===== src/rtl/code_entry_pkg.sv =====
// Shared types and width helpers for the keypad code-entry register and its
// inactivity timer.
package code_entry_pkg;

    typedef enum logic [1:0] {
        IDLE  = 2'd0,
        ENTRY = 2'd1,
        FULL  = 2'd2
    } state_t;

    function automatic int count_w(input int digits);
        return $clog2(digits + 1);
    endfunction

    function automatic int timer_w(input int timeout_cyc);
        return $clog2(timeout_cyc);
    endfunction

endpackage


===== src/rtl/inactivity_timer.sv =====
// Idle-cycle counter with synchronous clear and enable; tc is high while the
// count sits at TERMINAL-1, and the counter wraps to zero on that edge.
module inactivity_timer
    import code_entry_pkg::*;
#(
    parameter int TERMINAL = 1000000
) (
    input  logic clk,
    input  logic reset,
    input  logic clear,
    input  logic enable,
    output logic tc
);

    localparam int W = timer_w(TERMINAL);
    localparam logic [W-1:0] LAST = W'(TERMINAL - 1);

    logic [W-1:0] cnt;

    assign tc = enable && (cnt == LAST);

    always_ff @(posedge clk or posedge reset) begin
        if (reset) begin
            cnt <= '0;
        end else if (clear) begin
            cnt <= '0;
        end else if (enable) begin
            cnt <= tc ? '0 : cnt + 1'b1;
        end
    end

endmodule


===== src/rtl/code_entry_buffer.sv =====
// Keypad code-entry shift register: digits shift in display-style, with
// clear/load/backspace/key priority, inactivity auto-clear and status pulses.
module code_entry_buffer
    import code_entry_pkg::*;
#(
    parameter int DIGITS      = 4,
    parameter int DIGIT_W     = 4,
    parameter int TIMEOUT_CYC = 1000000
) (
    input  logic                          clk,
    input  logic                          reset,
    input  logic                          key_valid,
    input  logic [DIGIT_W-1:0]            key_code,
    input  logic                          backspace,
    input  logic                          clear,
    input  logic                          load,
    input  logic [DIGITS*DIGIT_W-1:0]     load_data,
    output logic [DIGITS*DIGIT_W-1:0]     code_out,
    output logic [count_w(DIGITS)-1:0]    count,
    output logic                          full,
    output logic                          entry_done,
    output logic                          overflow,
    output logic                          timeout
);

    localparam int CODE_W = DIGITS * DIGIT_W;
    localparam int CW     = count_w(DIGITS);
    localparam logic [CW-1:0] CNT_MAX = CW'(DIGITS);

    state_t            state_q, state_d;
    logic [CODE_W-1:0] code_d;
    logic [CW-1:0]     count_d;
    logic              done_d, ovf_d, to_d;
    logic              cmd, tc;

    assign cmd  = clear | load | backspace | key_valid;
    assign full = (state_q == FULL);

    inactivity_timer #(
        .TERMINAL (TIMEOUT_CYC)
    ) u_timer (
        .clk    (clk),
        .reset  (reset),
        .clear  (cmd || (state_q != ENTRY)),
        .enable (state_q == ENTRY),
        .tc     (tc)
    );

    always_ff @(posedge clk or posedge reset) begin
        if (reset) begin
            state_q <= IDLE;
        end else begin
            state_q <= state_d;
        end
    end

    always_comb begin
        code_d  = code_out;
        count_d = count;
        done_d  = 1'b0;
        ovf_d   = 1'b0;
        to_d    = 1'b0;

        if (clear) begin
            code_d  = '0;
            count_d = '0;
        end else if (load) begin
            code_d  = load_data;
            count_d = CNT_MAX;
        end else if (backspace) begin
            if (state_q != IDLE) begin
                code_d  = code_out >> DIGIT_W;
                count_d = count - 1'b1;
            end
        end else if (key_valid) begin
            if (state_q != FULL) begin
                code_d  = {code_out[CODE_W-DIGIT_W-1:0], key_code};
                count_d = count + 1'b1;
                done_d  = (count_d == CNT_MAX);
            end else begin
                ovf_d = 1'b1;
            end
        end else if (tc) begin
            code_d  = '0;
            count_d = '0;
            to_d    = 1'b1;
        end

        // State is derived from the next count so the two can never disagree.
        if (count_d == '0) begin
            state_d = IDLE;
        end else if (count_d == CNT_MAX) begin
            state_d = FULL;
        end else begin
            state_d = ENTRY;
        end
    end

    always_ff @(posedge clk or posedge reset) begin
        if (reset) begin
            code_out   <= '0;
            count      <= '0;
            entry_done <= 1'b0;
            overflow   <= 1'b0;
            timeout    <= 1'b0;
        end else begin
            code_out   <= code_d;
            count      <= count_d;
            entry_done <= done_d;
            overflow   <= ovf_d;
            timeout    <= to_d;
        end
    end

endmodule

===== config.mk =====
export PLATFORM = ihp-sg13g2
export DESIGN_NAME = code_entry_buffer
export DESIGN_NICKNAME = d
export VERILOG_FILES = /design/src/rtl/code_entry_pkg.sv /design/src/rtl/inactivity_timer.sv /design/src/rtl/code_entry_buffer.sv
export SDC_FILE = /design/constraint.sdc
export NUM_CORES = 1
export LEC_CHECK = 0
export ABC_AREA = 1
export ABC_CLOCK_PERIOD_IN_PS = 2500
export BUFFER_PORTS_ARGS = -buffer_cell sg13g2_buf_2
export CORE_MARGIN = 22
export CORE_UTILIZATION = 59
export DETAILED_ROUTE_END_ITERATION = 10
export GPL_ROUTABILITY_DRIVEN = 0
export PLACE_DENSITY = 0.89
export RECOVER_POWER = 100
export SLEW_MARGIN = 20
export SYNTH_ARGS = -nofsm -noshare
export SYNTH_HDL_FRONTEND = slang
export SYNTH_SLANG_ARGS = --single-unit

===== constraint.sdc =====
create_clock -name clk -period 2.5 [get_ports clk]
set_input_delay 0.625 -clock clk [delete_from_list [all_inputs] [get_ports clk]]
set_output_delay 0.625 -clock clk [all_outputs]
set_load 0.005 [all_outputs]

# --- After elaboration in Yosys (flattened, before gate mapping) ---
# Cells that the tools add are included.
word_totals:
  register_bits: 44
  inputBits: 26
  out_inout_bits: 23
  elab_cells: 63
classes:
  addsub: 3
  n_eq_ne: 9
  mux: 34
  bitwise: 3
  reduce_logical: 7
ops:
  columns: ["cell", "count"]
  rows:
  - ["two-way mux 16 bit", 7]
  - ["two-way mux 20 bit", 3]
  - ["two-way mux 3 bit", 7]
  - ["adder 20 x 1 -> 20 bit (second input constant)", 1]
  - ["equality test 20 bit (second input constant)", 1]
  - ["two-way mux 1 bit", 15]
  - ["equality test 3 bit (second input constant)", 2]
  - ["!= test 5 x 1 -> 1 bit (second input constant)", 1]
  - ["nonzero test 5 bit", 1]
  - ["two-way mux 2 bit", 2]
  - ["!= test 4 x 1 -> 1 bit (second input constant)", 1]
  - ["nonzero test 2 bit", 2]
  - ["adder 3 x 1 -> 3 bit (second input constant)", 1]
  - ["logical NOT 3 bit", 1]
  - ["OR 1 bit", 3]
  - ["AND reduction 3 bit", 1]
  - ["subtractor 3 x 1 -> 3 bit (second input constant)", 1]
  - ["equality test 2 x 1 -> 1 bit (second input constant)", 1]
  - ["equality test 2 bit (second input constant)", 1]
  - ["!= test 2 x 1 -> 1 bit (second input constant)", 1]
  - ["!= test 2 bit (second input constant)", 1]
  - ["logical AND 1 bit", 1]
  - ["logical OR 1 bit", 1]

# --- Depth between registers and ports, before layout ---
depth:
  ltp_word: 10
  depth_mapped: 12
  mapped_depth_nobuf: 12

# --- Modules after synthesis ---
# A second synthesis with hierarchy kept.
unflattened:
  hier_cells: 328
  hier_area_um2: 4615.4
by_module_without_submodules:
  columns: ["module", "n_inst", "cells_each", "area_each_um2", "seq_area_each_um2"]
  rows:
  - ["code_entry_buffer", 1, 196, 2683.1, 1175.7]
  - ["inactivity_timer", 1, 132, 1932.3, 979.8]

# --- Worst setup path before layout ---
# No wires, ideal clock.
synth_path:
  path_type: "input to register"
  from: "input port load"
  to: "register code_out[0]"
  setup_time_ps: 128
  arrival_time_ps: 1489
  required_time_ps: 2372
  setup_slack_ps: 882
  stages: 9
  path_buffers: 2
  cell_sequence: "buf_1 nor2_1 inv_1 nor3_1 nand2_1 nand2_1 buf_1 nand2_1 o21ai_1"
synth_between:
  elab_chain_len: 2
  elab_cells_between_ends: 6
  classes_between: "eq/ne (2); mux (2); reduce/logical (2)"
synth_lines:
  columns: ["item", "line_no", "rtl"]
  rows:
  - ["start: declaration", "code_entry_buffer.sv:16", "input logic load,"]
  - ["!= test 5 x 1 -> 1 bit (no line) (tied with other cells)", null, null]
  - ["AND reduction 3 bit (no line) / two-way mux 16 bit (equally long branches)", null, null]
  - ["end signal: assignment", "code_entry_buffer.sv:107", "code_out <= code_d;"]
  - ["end: declaration", "code_entry_buffer.sv:18", "output logic [DIGITS*DIGIT_W-1:0] code_out,"]
# Several ways; a longest one is shown, not always the timed one.
# A chain may end at the register's enable or synchronous reset.

# --- Worst setup path in the final report ---
layout_path:
  from: "register u_timer.cnt[0]"
  to: "register u_timer.cnt[19]"
layout_between:
  elab_chain_len: 5
  elab_cells_between_ends: 6
  classes_between: "add/sub (1); eq/ne (1); mux (3); reduce/logical (1)"
layout_lines:
  columns: ["item", "line_no", "rtl"]
  rows:
  - ["start: declaration", "inactivity_timer.sv:18", "logic [W-1:0] cnt;"]
  - ["start signal: assignment", "inactivity_timer.sv:28", "cnt <= tc ? '0 : cnt + 1'b1;"]
  - ["branches (longest 2 deep; another with adder 20 x 1 -> 20 bit)", null, null]
  - ["two-way mux 20 bit (*)", "inactivity_timer.sv:28", null]
  - ["two-way mux 20 bit (*)", "inactivity_timer.sv:27", "end else if (enable) begin"]
  - ["two-way mux 20 bit (*)", "inactivity_timer.sv:25", "end else if (clear) begin"]
# Mark *: on every way between the ends. The select of a mux whose other input is x is not followed.

==> results.md <==
- The run finished with clean final reports.
- Static timing analysis puts the maximum clock frequency at between 400 and 500 MHz.
- Entering global routing, the biggest net connects 9 pins.
- The top cell types in the final layout, fill and taps aside, are sg13g2_dfrbpq_1 (44), sg13g2_buf_1 (44), sg13g2_inv_1 (40), sg13g2_nand2_1 (37), sg13g2_nor2_1 (31).
- During tapcell insertion the tool placed 0 well taps.
- The kind of start point of the critical path is a register.
- The tool flagged a number of max-cap violations equal to 0.
- Input and output buffers added on the ports amount to 48.
- The number of placed instances, taps included, is ~330.
- The minimum clock period is 2.10 ns.
- The tightest hold path in the finished design has a slack of between 0.2 and 0.3 ns.
- On the worst path, the slowest cell contributes a delay of between 0.2 and 0.3 ns.
- The final cell utilization of the core is between 70% and 80%.
- The max-fanout violation count came to 0.
- The critical path required time is around 2.6 ns.
- The total routing usage reported by global routing is between 6 and 7%.
- The number of gates given a new drive strength after cts is 0.
- The number of antenna diodes in the final layout is 0.
- The maximum clock insertion buffer count is 2.
- Dividing the detail-routed wire length by the instance count gives roughly 23 um.
- The via count of the first global-routing pass is a little over 2,000.
- The tree built by TritonCTS fans out to 44 sinks.
- Detailed routing inserted a total of about 2,100 vias.
- STA puts the critical path data arrival time at ~2.2 ns.
- Setup repair after global routing left no endpoint under its margin.
- Combinational logic burns about 8.5% of the power.
- The tightest min-delay check is of the register to register type.
- The height of the chip is around 130 um.
- Counting the fill cells in the layout gives ~330.
- Detailed placement finished with a half-perimeter wire length of approximately 6400 um.
- TritonCTS built the clock tree.
- The number of unique standard cell types used by synthesis is 24.
- The number of vias per cell after detailed routing is around 6.
- The number of cell rows is 21.
- In this run the worst path has a maximum fanout of 4.
- The critical path goes through nand2_1 -> nor3_1 -> nand4_1 -> nor3_2 -> nand3_1 -> nor3_2 -> nand3_1 -> nor3_1 -> nand2_2 -> nand2b_2 -> nor2b_2.
- The clock skew after layout is 0.00703 ns.
- The overall die width is ~130 um.
- The final net count is 370.
- The cell with the largest stage delay on the worst path is sg13g2_nor3_1.
- Per report_power, the sequential group accounts for 71.0% of the total.
- Relative to the synthesized area, the layout overhead comes to 14.0%.
- The number of max-slew violations in the final report came to 0.
- The H-tree was split into 3 levels.
- The setup TNS after final layout is 0 ns.
- The hold buffer count at CTS is 0.
- Headroom to the max-slew limit came out at roughly nine tenths.
- In the finished design, the share of the clock period the worst path needs comes to between 80% and 90%.
- For this block, the routed nets add up to approximately 8000 um of wire.
- The post-CTS setup repair buffer count is 0.
- The clock insertion delay at the later pin of the skew report is about 0.23 ns.
- The switching power summed over all nets is approximately 0.00024 W.
- The type of the setup path with the least slack is register to register.
- Of the total power, the clock network draws 20.5%.
- At the placement stage, the worst setup path has a slack of between 0.5 and 0.6 ns.
- The core footprint is ~6600 um2.
- The ratio of total power to cell area is around 300 nW/um2.
- After synthesis, the mean cell area works out to ~15 um2.
- The non-filler instance count after layout is approximately 350.
- The fraction of power spent switching nets is between 10% and 20%.
- Setup slack on the critical path of the routed design comes to 0.404 ns.
- The worst setup path is captured at a register.
- The number of register bits inferred by synthesis is 44.
- The internal power component is about 0.0012 W.
- Setup violations remaining at the end of the flow were counted as 0.
- During I/O placement, the number of pins put on the boundary was about 50.
- The internal reg-to-reg setup slack is ~0.40 ns.
- The final count of hold timing violations is 0.
- In the final layout, the share of cells above drive strength 1 is roughly a tenth.
- For this run, the number of Yosys warnings is 1.
- The measured slew at the worst slew-check pin is about 0.28 ns.
- The count of nets left with antenna violations once routing finished came out at 0.
- Clock tree synthesis inserted a total of 9 buffers.
- In the routed design, unresolved DRC markers number 0.
- For this configuration, the core starts out at a cell density of between 60% and 70%.
- The number of nets in the synthesized netlist is around 300.
- The largest vdd supply drop is roughly 0.0031 V.
- The number of antenna violations at the first check in global routing is 0.
- The static leakage power is 139 nW.
- Summing the sequential cell areas from Yosys gives 52.2% of the chip area.
- The first-pass GRT wire length is 12,600 um.
- The area enclosed by the die boundary is around 16,000 um2.
- After clock tree synthesis, the clock-pin slew on the worst setup and hold paths is about 0.04 ns.
- The synthesized netlist occupies a cell area of 4130 um2.
- Global routing finished with a remaining overflow of 0.
- The first-pass detailed-route iteration total is 4.
- The root buffer cell is sg13g2_buf_4.
- The number of instances in the synthesized netlist is approximately 280.
- In this run, the number of DRC markers left after iteration 0 of detailed routing was 81.
## final cells by class
type | instances | area (um2) | share of cell area (%)
repair buffers | 67 | 528 | 11.2
clock inverters | 4 | 21.8 | 0.463
clock buffers | 9 | 131 | 2.78
multi-input cells | 186 | 1670 | 35.6
flip-flops and latches | 44 | 2160 | 45.8
inverters | 36 | 196 | 4.16
## stage by stage
| stage | cell area [um2] | total power [W] |
|---|---|---|
| floorplan | 4130 | 0.00108 |
| global placement | 4620 | 0.00114 |
| detailed placement | 4620 | 0.00114 |
| CTS | 4770 | 0.00142 |
| global route | 4710 | 0.00146 |
| finish | 4710 | 0.00141 |
## Yosys cell counts
master,number,share of area (%)
sg13g2_nand2_2,2,0.53
sg13g2_nand2b_2,1,0.35
sg13g2_nand2b_1,1,0.22
sg13g2_nand2_1,36,6.3
sg13g2_nor3_1,24,5.3
sg13g2_nor4_1,3,0.79
sg13g2_a21oi_1,13,2.9
sg13g2_and2_1,1,0.22
sg13g2_nor2_1,30,5.3
sg13g2_or2_1,4,0.88
sg13g2_a21o_1,8,2.5
sg13g2_nor2b_2,1,0.31
sg13g2_o21ai_1,25,5.5
sg13g2_a221oi_1,4,1.4
sg13g2_xnor2_1,2,0.70
sg13g2_buf_1,11,1.9
sg13g2_nand4_1,2,0.53
sg13g2_nor2b_1,6,1.3
sg13g2_a22oi_1,8,2.1
sg13g2_nand3_1,10,2.2
sg13g2_inv_1,36,4.7
sg13g2_nor2_2,1,0.26
sg13g2_nor3_2,4,1.6
sg13g2_dfrbpq_1,44,52
## power by group through the flow
stage / Combinational, W / Sequential, W / Clock [W]
after floorplan: 0.0000678 / 0.00101 / 0
after global placement: 0.000122 / 0.00102 / 0
after detailed placement: 0.000125 / 0.00102 / 0
after CTS: 0.000126 / 0.00100 / 0.000295
after global routing: 0.000134 / 0.00101 / 0.000319
final: 0.000120 / 0.00100 / 0.000290
## logic make-up (layout without fill, tap and decap cells)
family | Yosys count | after routing | share of synthesized area, %
compound gates | 58 | 58 | 14.3
flops | 44 | 44 | 52.2
xor+xnor | 2 | 2 | 0.703
buf+inv | 47 | 116 | 6.68
simple gates | 126 | 126 | 26.1
## layer usage
metal	global-route usage, %	wire, um	vias to the layer above
Metal5	0	0	-
Metal4	0.176	309	0
Metal3	10.4	3250	64
Metal2	18.3	4320	925
Metal1	-	-	1093
## registers in the layout, summed over array words and instances, names as in the netlist
name         flops
u_timer.cnt     20
code_out        16
count            3
state_q          2
entry_done       1
overflow         1
timeout          1
## worst paths after layout
| kind | from | endpoint | depth (start not counted) |
|---|---|---|---|
| max | u_timer.cnt[0]$_DFF_PP0_ | u_timer.cnt[19]$_DFF_PP0_ | 11 |
| min in group asynchronous | reset | code_out[8]$_DFFE_PP0P_ | 2 |
| min reg2reg | u_timer.cnt[0]$_DFF_PP0_ | u_timer.cnt[0]$_DFF_PP0_ | 1 |
| max reg2reg | u_timer.cnt[0]$_DFF_PP0_ | u_timer.cnt[19]$_DFF_PP0_ | 11 |
| min | u_timer.cnt[0]$_DFF_PP0_ | u_timer.cnt[0]$_DFF_PP0_ | 1 |
| max in group asynchronous | reset | u_timer.cnt[14]$_DFF_PP0_ | 4 |
## worst max-delay path, delay by kind of cell (launching register included)
kind / cells / cell delay [ns]
DFF: 1 / 0.20
and+or+nand+nor: 11 / 1.77
No activity file was read; power rests on OpenSTA's default activity.
